### config.mk
export PLATFORM = ihp-sg13g2
export DESIGN_NAME = seq_alu
export DESIGN_NICKNAME = d
export VERILOG_FILES = /design/src/rtl/alu_pkg.sv /design/src/rtl/muldiv_iter.sv /design/src/rtl/seq_alu.sv
export SDC_FILE = /design/constraint.sdc
export NUM_CORES = 1
export LEC_CHECK = 0
export BUFFER_PORTS_ARGS = -buffer_cell sg13g2_buf_2
export CORE_UTILIZATION = 35
export DETAILED_ROUTE_END_ITERATION = 7
export GPL_TIMING_DRIVEN = 0
export HOLD_SLACK_MARGIN = 0.08
export PLACE_DENSITY_LB_ADDON = 0.25
export RECOVER_POWER = 25
export SYNTH_ARGS = -nofsm -noshare
export SYNTH_HDL_FRONTEND = slang
export SYNTH_HIERARCHICAL = 1
export SYNTH_SLANG_ARGS = --single-unit
### constraint.sdc
create_clock -name clk -period 4 [get_ports clk]
set_input_delay 0.4 -clock clk [delete_from_list [all_inputs] [get_ports clk]]
set_output_delay 0.4 -clock clk [all_outputs]
set_load 0.05 [all_outputs]
### src/rtl/alu_pkg.sv
// rtl/alu_pkg.sv - op codes, flag indices and FSM states shared by seq_alu and muldiv_iter
package alu_pkg;

  localparam logic [3:0] ALU_ADD  = 4'b0000;
  localparam logic [3:0] ALU_SUB  = 4'b0001;
  localparam logic [3:0] ALU_MULT = 4'b0010;
  localparam logic [3:0] ALU_MULTU = 4'b0011;
  localparam logic [3:0] ALU_DIV  = 4'b0100;
  localparam logic [3:0] ALU_DIVU = 4'b0101;
  localparam logic [3:0] ALU_AND  = 4'b0110;
  localparam logic [3:0] ALU_NOR  = 4'b0111;
  localparam logic [3:0] ALU_OR   = 4'b1000;
  localparam logic [3:0] ALU_XOR  = 4'b1001;
  localparam logic [3:0] ALU_SLT  = 4'b1010;
  localparam logic [3:0] ALU_SLTU = 4'b1011;
  localparam logic [3:0] ALU_SLL  = 4'b1100;
  localparam logic [3:0] ALU_SRL  = 4'b1101;
  localparam logic [3:0] ALU_SRA  = 4'b1110;
  localparam logic [3:0] ALU_INV  = 4'b1111;

  localparam int ZON_Z = 2;
  localparam int ZON_O = 1;
  localparam int ZON_N = 0;

  typedef enum logic [1:0] {
    IDLE = 2'd0,
    RUN  = 2'd1,
    FIX  = 2'd2
  } state_t;

endpackage

### src/rtl/muldiv_iter.sv
// rtl/muldiv_iter.sv - radix-2 shift-add multiplier / restoring divider on unsigned magnitudes
module muldiv_iter
  import alu_pkg::*;
#(
  parameter int W = 32
) (
  input  logic         clk,
  input  logic         rst_n,
  input  logic         start,
  input  logic         is_div,
  input  logic         is_signed,
  input  logic [W-1:0] a,
  input  logic [W-1:0] b,
  input  logic         run,
  output logic         last,
  output logic [W-1:0] hi_fix,
  output logic [W-1:0] lo_fix,
  output logic [2:0]   zon_fix
);

  localparam int CNT_W = $clog2(W) + 1;

  // acc_hi: partial product / remainder; acc_lo: multiplier / dividend turning into quotient
  logic [W-1:0]     acc_hi, acc_lo, opnd;
  logic [CNT_W-1:0] cnt;
  logic             div_q, qneg_q, rneg_q, ovf_q;

  logic             a_neg, b_neg;
  logic [W-1:0]     mag_a, mag_b;
  logic [W:0]       add_sum, shifted, diff;
  logic             ge;
  logic [2*W-1:0]   prod_fix;

  always_comb begin
    a_neg    = is_signed && a[W-1];
    b_neg    = is_signed && b[W-1];
    mag_a    = a_neg ? -a : a;
    mag_b    = b_neg ? -b : b;
    add_sum  = {1'b0, acc_hi} + {1'b0, (acc_lo[0] ? opnd : {W{1'b0}})};
    shifted  = {acc_hi, acc_lo[W-1]};
    diff     = shifted - {1'b0, opnd};
    ge       = ~diff[W];
    last     = (cnt == CNT_W'(W - 1));
    hi_fix   = '0;
    lo_fix   = '0;
    zon_fix  = '0;
    prod_fix = '0;
    if (div_q) begin
      lo_fix         = qneg_q ? -acc_lo : acc_lo;
      hi_fix         = rneg_q ? -acc_hi : acc_hi;
      zon_fix[ZON_Z] = (lo_fix == '0);
      zon_fix[ZON_O] = ovf_q;
      zon_fix[ZON_N] = lo_fix[W-1];
    end else begin
      prod_fix         = qneg_q ? -{acc_hi, acc_lo} : {acc_hi, acc_lo};
      {hi_fix, lo_fix} = prod_fix;
      zon_fix[ZON_Z]   = (prod_fix == '0);
      zon_fix[ZON_N]   = prod_fix[2*W-1];
    end
  end

  always_ff @(posedge clk or negedge rst_n) begin
    if (!rst_n) begin
      acc_hi <= '0;
      acc_lo <= '0;
      opnd   <= '0;
      cnt    <= '0;
      div_q  <= 1'b0;
      qneg_q <= 1'b0;
      rneg_q <= 1'b0;
      ovf_q  <= 1'b0;
    end else if (start) begin
      // multiply is commutative, so both ops share the same operand placement
      acc_hi <= '0;
      acc_lo <= mag_a;
      opnd   <= mag_b;
      cnt    <= '0;
      div_q  <= is_div;
      qneg_q <= a_neg ^ b_neg;
      rneg_q <= a_neg;
      ovf_q  <= is_div && is_signed && (a == {1'b1, {(W-1){1'b0}}}) && (b == {W{1'b1}});
    end else if (run) begin
      cnt <= cnt + 1'b1;
      if (div_q) begin
        acc_hi <= ge ? diff[W-1:0] : shifted[W-1:0];
        acc_lo <= {acc_lo[W-2:0], ge};
      end else begin
        acc_hi <= add_sum[W:1];
        acc_lo <= {add_sum[0], acc_lo[W-1:1]};
      end
    end
  end

endmodule

### src/rtl/seq_alu.sv
// rtl/seq_alu.sv - registered MIPS ALU with iterative mult/div and architectural HI/LO
module seq_alu
  import alu_pkg::*;
#(
  parameter int W = 32
) (
  input  logic         clk,
  input  logic         rst_n,
  input  logic         in_valid,
  output logic         in_ready,
  input  logic [3:0]   alu_ctr,
  input  logic         ovf_en,
  input  logic [W-1:0] a,
  input  logic [W-1:0] b,
  output logic         out_valid,
  output logic [W-1:0] result,
  output logic [2:0]   zon,
  output logic [W-1:0] hi,
  output logic [W-1:0] lo,
  output logic         busy
);

  localparam int SH_W = $clog2(W);

  state_t          state;
  logic            accept, is_md, is_div, is_signed, div_zero, start, md_last;
  logic [W-1:0]    md_hi, md_lo;
  logic [2:0]      md_zon;
  logic [W-1:0]    res_c;
  logic [2:0]      zon_c;
  logic [SH_W-1:0] shamt;

  assign in_ready  = (state == IDLE);
  assign busy      = (state == RUN) || (state == FIX);
  assign accept    = in_valid && in_ready;
  assign is_div    = (alu_ctr == ALU_DIV) || (alu_ctr == ALU_DIVU);
  assign is_md     = is_div || (alu_ctr == ALU_MULT) || (alu_ctr == ALU_MULTU);
  assign is_signed = (alu_ctr == ALU_MULT) || (alu_ctr == ALU_DIV);
  assign div_zero  = is_div && (b == '0);
  assign start     = accept && is_md && !div_zero;

  always_comb begin
    res_c = '0;
    zon_c = '0;
    shamt = b[SH_W-1:0];
    case (alu_ctr)
      ALU_ADD: begin
        res_c        = a + b;
        zon_c[ZON_O] = ovf_en && (a[W-1] == b[W-1]) && (res_c[W-1] != a[W-1]);
      end
      ALU_SUB: begin
        res_c        = a - b;
        zon_c[ZON_O] = ovf_en && (a[W-1] != b[W-1]) && (res_c[W-1] != a[W-1]);
      end
      ALU_AND:  res_c = a & b;
      ALU_NOR:  res_c = ~(a | b);
      ALU_OR:   res_c = a | b;
      ALU_XOR:  res_c = a ^ b;
      ALU_SLT:  res_c = {{(W-1){1'b0}}, ($signed(a) < $signed(b))};
      ALU_SLTU: res_c = {{(W-1){1'b0}}, (a < b)};
      ALU_SLL:  res_c = a << shamt;
      ALU_SRL:  res_c = a >> shamt;
      ALU_SRA:  res_c = $signed(a) >>> shamt;
      default:  res_c = '0;
    endcase
    // slt results are 0/1 with W >= 8, so the sign bit is naturally clear
    zon_c[ZON_Z] = (res_c == '0);
    zon_c[ZON_N] = res_c[W-1];
  end

  muldiv_iter #(.W(W)) u_muldiv (
    .clk       (clk),
    .rst_n     (rst_n),
    .start     (start),
    .is_div    (is_div),
    .is_signed (is_signed),
    .a         (a),
    .b         (b),
    .run       (state == RUN),
    .last      (md_last),
    .hi_fix    (md_hi),
    .lo_fix    (md_lo),
    .zon_fix   (md_zon)
  );

  always_ff @(posedge clk or negedge rst_n) begin
    if (!rst_n) begin
      state     <= IDLE;
      out_valid <= 1'b0;
      result    <= '0;
      zon       <= '0;
      hi        <= '0;
      lo        <= '0;
    end else begin
      out_valid <= 1'b0;
      case (state)
        IDLE: begin
          if (start) begin
            state <= RUN;
          end else if (accept && div_zero) begin
            hi        <= a;
            lo        <= '1;
            result    <= '1;
            zon       <= 3'b010;
            out_valid <= 1'b1;
          end else if (accept) begin
            result    <= res_c;
            zon       <= zon_c;
            out_valid <= 1'b1;
          end
        end
        RUN: begin
          if (md_last) state <= FIX;
        end
        FIX: begin
          hi        <= md_hi;
          lo        <= md_lo;
          result    <= md_lo;
          zon       <= md_zon;
          out_valid <= 1'b1;
          state     <= IDLE;
        end
        default: state <= IDLE;
      endcase
    end
  end

endmodule

Yosys cells after proc, flatten, opt, wreduce, memory -nomap -nowiden:

Cells that the tools add are included.

* input bits: 72
* output and inout port bits: 102
* register bits after elaboration: 208

* order comparisons: 2
* shift-type cells: 3
* add/subtract/negate cells: 10
* bitwise gates (word level): 6
* multiplexer cells: 43
* reductions and logical operators: 31
* equality and inequality tests: 28

Operator list (count)
* 32-bit two-way mux: 21
* 32-bit case mux with 11 select lines: 1
* 32-bit case mux with 2 select lines: 3
* 32-bit negator: 4
* 32-bit logical NOT: 3
* 32-bit equality test (second input constant): 2
* 64-bit logical NOT: 1
* 32-bit less-than comparator: 2
* 64-bit two-way mux: 1
* 64-bit negator: 1
* 32-bit by 32-bit adder with 33-bit output: 1
* 33-bit by 32-bit subtractor with 33-bit output: 1
* 32-bit adder: 1
* 32-bit AND: 1
* 32-bit NOT: 1
* 32-bit bitwise OR: 1
* 32-bit by 5-bit left shift with 32-bit output: 1
* 32-bit by 5-bit >> shifter with 32-bit output: 1
* 32-bit by 5-bit >>> shifter with 32-bit output: 1
* 32-bit subtractor: 1
* 32-bit bitwise XOR: 1
* 4-bit equality test (second input constant): 7
* 4-bit by 3-bit equality test with 1-bit output (second input constant): 4
* 1-bit logical AND: 14
* 27 further kinds: 48

Depth between registers and ports, before layout:

Gate-level depths: netlist (run 1).

* word-level depth: 8
* gate-level depth with buffers: 22

Modules after synthesis:

Netlist (run 1), hierarchy kept.

By module, submodules not included
* seq_alu: instances 1, area each 25955.3 um^2, sequential area each 4996.9 um^2, cells each 2170
* muldiv_iter: instances 1, area each 23885.2 um^2, sequential area each 5192.8 um^2, cells each 2074

Worst setup path before layout (run 1):

No wires, ideal clock.

* path type: input port to flip-flop
* from: in b[0]
* to: reg zon[2]
* slack: 1.293 ns
* arrival: 2.578 ns
* library setup time: 0.129 ns
* stages: 16
* data required time: 3.871 ns
* path through: buf_16 buf_4 buf_2 buf_2 buf_2 buf_2 nand3_1 a221oi_1 and4_1 and4_1 and4_1 and4_1 nand4_1 nor4_1 nand4_1 o21ai_1

* cells in the longest elaborated chain, start to end: 8
* elaborated cells on any way between the ends: 25
* classes of those cells: add/sub: 2; order compare: 2; eq/ne: 2; shift: 3; mux: 5; bitwise: 4; reduce/logical: 7

RTL lines
* from (decl): RTL line seq_alu.sv:14 `input logic [W-1:0] b,`
* parallel branches: the longest is 8 deep, another holds 32-bit subtractor
* to (signal assigned): RTL line seq_alu.sv:108 `zon <= zon_c;`
* to (signal assigned): RTL line seq_alu.sv:119 `zon <= md_zon;`
* to (decl): RTL line seq_alu.sv:17 `output logic [2:0] zon,`

Several ways; the timed one is not identified. The select of a mux whose other input is x is not followed.
A chain may end at the register's enable or synchronous reset.

Worst setup path after layout (run 1):

Same ends and word-level chain as after synthesis.

==> results.sh, run 1 <==
export IMPL_status="finished, violations left"
export IMPL_violations="setup timing"
export IMPL_dp_worst_setup_slack_ns=-0.8680
export IMPL_drt_pass1_iterations=7
export IMPL_power_switching_share_pct=46.78
export IMPL_p_leak_nw=5522
export IMPL_tap_cell_count=0
export IMPL_grt_max_degree=9
export IMPL_yosysSeqAreaShare_pct=20.44
export IMPL_fmax_mhz=246.2
export IMPL_grt_ovfl_total=0
export IMPL_critPathMaxStageDelay_ns=0.57
export IMPL_insertion_delay_ns=0.27
export IMPL_cts_buffer_depth=3
export IMPL_drv_fanout=0
export IMPL_clock_sinks=208
export IMPL_drv_cap=0
export IMPL_antenna_found_initial=3
export IMPL_path_cells="buf_16, buf_4, buf_1, buf_2, buf_1, inv_1, mux2_1, o21ai_1, a221oi_1, nand3_1, a221oi_1, and4_1, and4_1, and4_1, and4_1, nand4_1, nor4_1, nand4_1, o21ai_1"
export IMPL_cts_hold_buf=0
export IMPL_p_int_w=0.008629
export IMPL_crit_top_cell="and4_1"
export IMPL_ys_ff_latch=208
export IMPL_slowest_stage="a221oi_1"
export IMPL_htree_levels=2
export IMPL_portBuffers=155
export IMPL_core_area_um2=141000
export IMPL_row_count=99
export IMPL_cp_end_kind="flop"
export IMPL_timing_critical_path_required_ns=4.13
export IMPL_route_vias_total=35250
export IMPL_grt_total_usage_pct=15.20
export IMPL_setup_viol=1
export IMPL_first_iter_violations=4001
export IMPL_fin_crit_ns=4.061
export IMPL_fin_nets=4874
export IMPL_syn_cell_area_um2=49850
export IMPL_rsz0062_at_grt="false"
export IMPL_dominantRegCellSynth="dfrbpq_1"
export IMPL_synth_distinct_cells=38
export IMPL_cts_buffers=31
export IMPL_p_per_area_nw_per_um2=292.8
export IMPL_ir_drop_mv=7.883
export IMPL_tritoncts="built"
export IMPL_die_area_um2=170100
export IMPL_yosys_top_cells_area="dfrbpq_1 (20%), a21oi_1 (7.8%), o21ai_1 (7.3%)"
export IMPL_fin_skew_ns=0.01275
export IMPL_syn_nets=4316
export IMPL_die_w_um=412.4
export IMPL_wire_per_inst_um=42.85
export IMPL_slew_headroom_pct=66.55
export IMPL_synth_avg_cell_area_um2=11.74
export IMPL_hold_viol=0
export IMPL_die_h_um=412.4
export IMPL_vias_per_cell=7.337
export IMPL_synth_most_common_cell="nor2_1"
export IMPL_clk_pin_slew_ns=0.02
export IMPL_hpwl_um=174500
export IMPL_cp_top_family="simple AND/OR/NAND/NOR gates"
export IMPL_cts_root_buf="buf_16"
export IMPL_drv_slew=0
export IMPL_critical_path_class="primary input to flop"
export IMPL_grt_first_pass_wirelength_um=284800
export IMPL_grt_pass1_vias=32790
export IMPL_cp_num_buf_inv=6
export IMPL_hold_class="flop to flop"
export IMPL_synth_top_area_share_pct=20.44
export IMPL_tns_ns=-0.06105
export IMPL_clkPwrFrac_pct=11.8
export IMPL_finalCritPeriodShare_pct=101.5
export IMPL_yosysTopAreaCell="dfrbpq_1"
export IMPL_ant_nets=0
export IMPL_worst_slack_ns=-0.06105
export IMPL_cp_data_arrival_time_ns=4.19
export IMPL_area_growth_syn_to_layout_pct=11.16
export IMPL_critPathMaxFanout=8
export IMPL_routabilityCongestion=0.6274
export IMPL_drc=0
export IMPL_combPwrFrac_pct=61.7
export IMPL_synthTopCellsByCount="nor2_1 (445), a21oi_1 (428), buf_1 (425), nand2_1 (414), o21ai_1 (399)"
export IMPL_pwr_share_seq_pct=26.6
export IMPL_io_pins=174
export IMPL_totalWireLength_um=205900
export IMPL_drive_gt1_share_pct=6.435
export IMPL_synth_cells=4244
export IMPL_p_switching_w=0.007588
export IMPL_start_util_pct=35.35
export IMPL_finalPower_w=0.01622
export IMPL_whs_ns=0.2799
export IMPL_start_kind="primary input"
export IMPL_ys_warn_count=4
export IMPL_worst_pin_slew_ns=0.8387
-- routing by layer --
| layer | vias up | GRT usage, % | routed length (µm) |
|---|---|---|---|
| Metal2 | 16640 | 32.99 | 82500 |
| Metal5 | - | 0.5601 | 3340 |
| Metal4 | 198 | 2.728 | 25290 |
| Metal3 | 2570 | 25.34 | 94740 |
| Metal1 | 15840 | - | - |
-- repair_timing --
action	4_1_cts	5_1_grt
setup endpoints to repair	1	32
resized for setup	7	13
pin swaps	2	2
setup buffers	10	4
-- final cells by class --
type,count,area [µm²]
diodes,2,10.89
repair buffers,525,4023
inverters,180,983.4
plain buffers,558,4612
fillers,9502,85600
flip-flops and latches,208,10190
multi-input cells,3298,34090
clock buffers,33,1497
-- state kept, by name, indices dropped and copies added (netlist names), 2 cells and up --
name	flops
u_muldiv/opnd	32
zon	3
u_muldiv/acc_hi	32
u_muldiv/acc_lo	32
u_muldiv/cnt	6
lo	32
result	32
hi	32
state	2
-- power by group through the flow --
stage               clock [W]  sequential [W]  combinational [W]
floorplan                   0         0.00487            0.00592
global placement            0         0.00435            0.00929
detailed placement          0         0.00433            0.00970
CTS                   0.00190         0.00431            0.00975
global route          0.00198         0.00436             0.0107
finish                0.00191         0.00431             0.0100
-- layout by cell type, fill, tap and decap left out, types with 118 or more instances in the layout --
master / Yosys / layout
mux2_1: 140 / 140
nand2_1: 414 / 414
nor2_1: 445 / 445
dfrbpq_1: 208 / 208
buf_2: 93 / 206
o21ai_1: 399 / 399
a22oi_1: 123 / 123
a21oi_1: 428 / 427
inv_1: 178 / 178
xnor2_1: 199 / 199
buf_1: 425 / 836
nand3_1: 118 / 118
-- logic make-up (layout without fill, tap and decap cells) --
group,after synthesis,in the layout,synth area share (%)
buffers and inverters,738,1296,11.23
AND/OR/NAND/NOR,1723,1723,30.09
multiplexers,171,171,7.466
AO/OA/AOI/OAI,1103,1103,22.01
other,0,2,0
flip-flops,208,208,20.44
XOR/XNOR,301,301,8.766
-- worst min-delay path: cells and delay by family, from the launching register on --
family	cells	cell delay, ns
AOI/OAI and AO/OA	1	0.04
buffers and inverters	1	0.03
DFF	1	0.17
-- per-stage QoR --
step	area (µm²)	util, %	cells
after floorplan	49850	-	4244
after CTS	55440	39.32	4798
after global routing	55410	39.30	4804
final	55410	39.30	4804
after detailed placement	53840	38.18	4755
after global placement	51250	36.35	4399
-- worst paths after layout --
path,from,cells past startpoint,to,slack (ns)
hold reg to reg,lo[23]$_DFFE_PN0P_,2,lo[23]$_DFFE_PN0P_,0.28
min in group asynchronous,rst_n,2,u_muldiv/ovf_q$_DFFE_PN0P_,0.73
hold / removal,lo[23]$_DFFE_PN0P_,2,lo[23]$_DFFE_PN0P_,0.28
setup reg to reg,u_muldiv/acc_lo[0]$_DFFE_PN0P_,21,result[2]$_DFFE_PN0P_,0.22
setup / recovery,b[0],19,zon[2]$_DFFE_PN0P_,-0.06
max in group asynchronous,rst_n,6,result[14]$_DFFE_PN0P_,2.36
(Power assumes the default switching activity.)
==> inputs of run 2 (changes only) <==
PLACE_DENSITY = 0.57   (was unset)
PLACE_DENSITY_LB_ADDON = unset   (was 0.25)
==> run 2 against run 1 <==
Effect of this change: the run now ends clean; clock-buffer cell count unchanged; combinational power barely moved; register-to-register slack lost 0.08 ns; die area did not move; via count up 0.85%; worst setup slack better by 0.16 ns; cell count is essentially flat; non-clock buffer count rose by 6; clock power barely moved; global-route usage decreased by 0.11 points; largest power group unchanged.
==> results.sh, run 2 (synthesis gave the netlist of run 1 again) <==
export IMPL_cp_end_kind="flop"
export IMPL_row_count=99
export IMPL_final_cell_mix="buf_1 (837), nor2_1 (445), a21oi_1 (427)"
export IMPL_hold_viol=0
export IMPL_worst_pin_slew_ns=0.7904
export IMPL_area_growth_syn_to_layout_pct=11.30
export IMPL_grt_total_usage_pct=15.09
export IMPL_rsz0062_at_grt="true"
export IMPL_portBuffers=155
export IMPL_drv_cap=0
export IMPL_drt_pass1_iterations=5
export IMPL_die_h_um=412.4
export IMPL_slowest_stage="buf_1"
export IMPL_finalNonFillerCells=4808
export IMPL_hold_class="flop to flop"
export IMPL_drv_slew=0
export IMPL_routabilityCongestion=0.6046
export IMPL_fin_skew_ns=0.01897
export IMPL_cts_hold_buf=0
export IMPL_grt_pass1_vias=32730
export IMPL_wire_per_inst_um=42.64
export IMPL_tritoncts="built"
export IMPL_start_util_pct=35.35
export IMPL_core_area_um2=141000
export IMPL_slew_headroom_pct=68.48
export IMPL_start_kind="primary input"
export IMPL_drive_gt1_share_pct=6.552
export IMPL_status="completed"
export IMPL_p_per_area_nw_per_um2=293.1
export IMPL_cp_num_buf_inv=9
export IMPL_die_w_um=412.4
export IMPL_grt_max_degree=9
export IMPL_finalCritPeriodShare_pct=97.64
export IMPL_path_cells="buf_2, buf_2, buf_1, buf_1, buf_2, buf_1, buf_1, buf_2, buf_1, nor4_1, a221oi_1, a21oi_1, nor4_1, o21ai_1, nor4_2, and4_1, nand3_1, nor4_1, nand4_1, o21ai_1"
export IMPL_grt_ovfl_total=0
export IMPL_tap_cell_count=0
export IMPL_totalWireLength_um=205000
export IMPL_ir_drop_mv=13.19
export IMPL_critPathMaxStageDelay_ns=0.27
export IMPL_p_leak_nw=5515
export IMPL_route_vias_total=35550
export IMPL_hpwl_um=174100
export IMPL_drv_fanout=0
export IMPL_clock_sinks=208
export IMPL_cts_root_buf="buf_16"
export IMPL_cts_buffer_depth=3
export IMPL_clk_pin_slew_ns=0.03
export IMPL_cp_top_family="buffers and inverters"
export IMPL_drc=0
export IMPL_crit_top_cell="buf_1"
export IMPL_cp_data_arrival_time_ns=4.04
export IMPL_first_iter_violations=3898
export IMPL_critPathMaxFanout=8
export IMPL_vias_per_cell=7.394
export IMPL_insertion_delay_ns=0.27
export IMPL_fin_nets=4880
export IMPL_critical_path_class="primary input to flop"
export IMPL_dp_cells=4755
export IMPL_finalPower_w=0.01626
export IMPL_htree_levels=2
export IMPL_final_common_cell="buf_1"
export IMPL_ant_nets=0
export IMPL_cts_buffers=31
export IMPL_die_area_um2=170100
export IMPL_diodes=0
export IMPL_antenna_found_initial=4
export IMPL_fmax_mhz=256.1
export IMPL_io_pins=174
export IMPL_fin_crit_ns=3.905
export IMPL_timing_critical_path_required_ns=4.13
export IMPL_grt_first_pass_wirelength_um=281900
export IMPL_setup_viol=0
run 2: worst paths after layout:
kind,from,endpoint,slack [ns],cells past startpoint
max,b[2],zon[2]$_DFFE_PN0P_,0.09,20
min,hi[4]$_DFFE_PN0P_,hi[4]$_DFFE_PN0P_,0.28,2
max reg2reg,u_muldiv/acc_lo[0]$_DFFE_PN0P_,zon[2]$_DFFE_PN0P_,0.14,23
min reg2reg,hi[4]$_DFFE_PN0P_,hi[4]$_DFFE_PN0P_,0.28,2
max in group asynchronous,rst_n,hi[1]$_DFFE_PN0P_,2.42,5
min in group asynchronous,rst_n,result[20]$_DFFE_PN0P_,0.86,3
run 2: repair_timing:
action / 4_1_cts / 5_1_grt
resized for setup: 10 / 15
setup endpoints to repair: 16 / 13
pin swaps: 3 / 10
setup buffers: 8 / 12
run 2: power by group:
group	switching (W)	internal, W
logic	0.00669	0.00336
registers	0.000238	0.00407
clock network	0.000695	0.00120
run 2: area by class of cell:
cell class                 instances  area (µm²)
clock buffer                      33        1497
timing repair buffer             531        4090
multi-input combinational       3298       34110
fill                            9492       85530
inverter                         180       983.4
sequential                       208       10190
buffer                           558        4612
run 2: metal layers:
layer | track usage [%] | up-vias | routed length (µm) | part of all wire (%)
Metal3 | 25.40 | 2534 | 95330 | 46
Metal4 | 2.282 | 232 | 24480 | 12
Metal5 | 0.3807 | - | 2963 | 1.4
Metal2 | 33.09 | 16940 | 82250 | 40
Metal1 | - | 15840 | - | -
run 2: stage by stage:
stage	instance area, µm²	setup WS [ns]	util, %	TNS [ns]	hold WS, ns
floorplan	49850	1.293	-	0	0.2720
global placement	51250	-0.07611	36.35	-0.07611	0.2726
detailed placement	53840	-0.8954	38.18	-4.196	0.2759
CTS	55430	0.03034	39.31	0	0.2830
global route	55480	-0.0001621	39.34	-0.0001621	0.2880
finish	55480	0.09459	39.34	0	0.2796
run 2: worst register-to-register path: cells and delay by family (launching register included):
family | cells | stage delay (ns)
flip-flops | 1 | 0.23
AND/OR/NAND/NOR | 9 | 1.53
buffers and inverters | 9 | 1.00
AO/OA/AOI/OAI | 5 | 0.96
==> inputs of run 3 (changes only) <==
ABC_AREA = 1   (was unset)
==> run 3 against run 2 <==
Effect of this change: the run now ends with setup timing unresolved; sequential power increased by 2%; clock power about the same; first-iteration DRC count decreased by 31%; clock skew increased by 0.0039 ns; critical path type unchanged; largest power group unchanged; highest routed layer unchanged.
==> results.sh, run 3 <==
export IMPL_cts_root_buf="buf_16"
export IMPL_start_util_pct=35.43
export IMPL_hold_viol=0
export IMPL_synth_avg_cell_area_um2=11.01
export IMPL_hpwl_um=135800
export IMPL_min_path_cells=2
export IMPL_setup_viol=1
export IMPL_die_h_um=386.4
export IMPL_ys_warn_count=4
export IMPL_p_leak_nw=4741
export IMPL_yosys_top_cells_area="dfrbpq_1 (24%), nand2_1 (10%), a21oi_1 (8.0%)"
export IMPL_vias_per_cell=6.682
export IMPL_drv_slew=0
export IMPL_dp_cells=4320
export IMPL_fin_skew_ns=0.02291
export IMPL_core_area_um2=122000
export IMPL_worst_slack_ns=-0.2734
export IMPL_dp_worst_setup_slack_ns=-0.9823
export IMPL_grt_total_usage_pct=13.56
export IMPL_cts_buffer_depth=3
export IMPL_slowest_stage="buf_1"
export IMPL_drv_cap=0
export IMPL_synth_top_area_share_pct=23.57
export IMPL_whs_ns=0.2844
export IMPL_die_area_um2=149300
export IMPL_yosysTopAreaCell="dfrbpq_1"
export IMPL_synth_distinct_cells=39
export IMPL_drive_gt1_share_pct=10.69
export IMPL_timing_critical_path_required_ns=4.16
export IMPL_antenna_found_initial=1
export IMPL_routabilityCongestion=0.6280
export IMPL_fin_nets=4505
export IMPL_syn_cell_area_um2=43230
export IMPL_tap_cell_count=0
export IMPL_grt_max_degree=9
export IMPL_tritoncts="built"
export IMPL_finalNonFillerCells=4433
export IMPL_synth_most_common_cell="nand2_1"
export IMPL_crit_top_cell="buf_1"
export IMPL_worst_pin_slew_ns=0.4894
export IMPL_cts_buffers=31
export IMPL_area_growth_syn_to_layout_pct=12.78
export IMPL_final_cell_mix="nand2_1 (602), buf_1 (592), nor2_1 (462)"
export IMPL_slew_headroom_pct=80.48
export IMPL_die_w_um=386.4
export IMPL_grt_first_pass_wirelength_um=224000
export IMPL_synthTopCellsByCount="nand2_1 (618), nor2_1 (464), inv_1 (456), a21oi_1 (383), o21ai_1 (336)"
export IMPL_critPathMaxFanout=8
export IMPL_synth_cells=3927
export IMPL_insertion_delay_ns=0.28
export IMPL_fin_crit_ns=4.273
export IMPL_critical_path_class="primary input to flop"
export IMPL_fmax_mhz=234.0
export IMPL_portBuffers=168
export IMPL_ant_nets=0
export IMPL_start_kind="primary input"
export IMPL_route_vias_total=29620
export IMPL_clk_pin_slew_ns=0.03
export IMPL_metal4_length_um=14630
export IMPL_drt_pass1_iterations=5
export IMPL_cp_data_arrival_time_ns=4.43
export IMPL_grt_ovfl_total=0
export IMPL_finalCritPeriodShare_pct=106.8
export IMPL_reg2reg_depth=39
export IMPL_drc=0
export IMPL_ir_drop_mv=11.74
export IMPL_drv_fanout=0
export IMPL_status="finished, violations left"
export IMPL_clock_sinks=208
export IMPL_p_per_area_nw_per_um2=292.7
export IMPL_cp_end_kind="flop"
export IMPL_io_pins=174
export IMPL_yosysSeqAreaShare_pct=23.57
export IMPL_ys_ff_latch=208
export IMPL_metal3_length_um=76810
export IMPL_wl_metal2_um=69170
export IMPL_rsz0062_at_grt="true"
export IMPL_violations="setup timing"
export IMPL_grt_pass1_vias=27610
export IMPL_syn_nets=3999
export IMPL_htree_levels=2
export IMPL_wire_per_inst_um=36.47
export IMPL_row_count=92
export IMPL_hold_class="flop to flop"
export IMPL_critPathMaxStageDelay_ns=0.16
export IMPL_diodes=0
export IMPL_final_common_cell="nand2_1"
export IMPL_cts_hold_buf=0
export IMPL_dominantRegCellSynth="dfrbpq_1"
export IMPL_totalWireLength_um=161700
export IMPL_first_iter_violations=2703
==> run 3: changes by cell type after synthesis, sizes merged, moves of 53 or more <==
cell / before / now
o21ai: 399 / 336
inv: 180 / 506
nand2: 415 / 702
nand3: 118 / 240
nor4: 86 / 24
mux2: 140 / 24
buf: 558 / 323
xor2: 102 / 18
and2: 109 / 13
nor2b: 94 / 41
==> run 3: power breakdown <==
part | total, W | switching [W] | internal (W)
Clock | 0.00192 | 0.000719 | 0.00120
Combinational | 0.00795 | 0.00515 | 0.00280
Sequential | 0.00440 | 0.000344 | 0.00405
==> run 3: worst paths after layout <==
check / from / slack [ns] / to
max reg2reg: u_muldiv/acc_lo[2]$_DFFE_PN0P_ / -0.15 / zon[2]$_DFFE_PN0P_
min: lo[14]$_DFFE_PN0P_ / 0.28 / lo[14]$_DFFE_PN0P_
max in group asynchronous: rst_n / 2.26 / lo[28]$_DFFE_PN0P_
min reg2reg: lo[14]$_DFFE_PN0P_ / 0.28 / lo[14]$_DFFE_PN0P_
min in group asynchronous: rst_n / 0.73 / u_muldiv/opnd[8]$_DFFE_PN0P_
max: b[1] / -0.27 / zon[2]$_DFFE_PN0P_
==> run 3: layer usage <==
metal   vias up  track usage [%]  part of all wire, %
Metal1    13970                -                    -
Metal2    13910            29.71                   43
Metal3     1657            23.54                   48
Metal4       87            1.426                  9.0
Metal5        -           0.1191                 0.66
==> run 3: final cells by class <==
| cell class | instances | area (µm²) |
|---|---|---|
| Clock buffer | 33 | 1497 |
| Inverter | 506 | 2914 |
| Fill cell | 8268 | 73270 |
| Buffer | 322 | 3476 |
| Sequential cell | 208 | 10200 |
| Timing Repair Buffer | 474 | 3765 |
| Multi-Input combinational cell | 2890 | 26910 |
==> run 3: worst max-delay path, delay by kind of cell <==
kind | cells | cell delay (ns)
buffers and inverters | 22 | 2.17
and+or+nand+nor | 14 | 1.12
AOI/OAI and AO/OA | 6 | 0.72
==> run 3: stage by stage <==
step | utilization, % | instance area, µm² | power (W) | TNS, ns
CTS | 39.48 | 48180 | 0.01396 | -0.08372
detailed placement | 38.02 | 46390 | 0.01200 | -6.300
finish | 39.96 | 48760 | 0.01427 | -0.2734
global route | 39.96 | 48760 | 0.01503 | -0.8307
floorplan | - | 43230 | 0.009599 | 0
global placement | 36.68 | 44750 | 0.01174 | -0.2581
==> run 3: kinds of logic after synthesis <==
kind of cell / after synthesis / synth area share, %
XOR/XNOR: 170 / 5.709
buffers and inverters: 829 / 14.70
AND/OR/NAND/NOR: 1761 / 33.87
AO/OA/AOI/OAI: 935 / 21.15
flip-flops: 208 / 23.57
multiplexers: 24 / 1.007
==> run 3: what timing repair did <==
action / 4_1_cts / 5_1_grt
endpoints found under the setup margin: 13 / 49
setup buffers: 18 / 64
resized for setup: 37 / 63
endpoints found under the hold margin: 0 / 0
pin swaps: 16 / 41
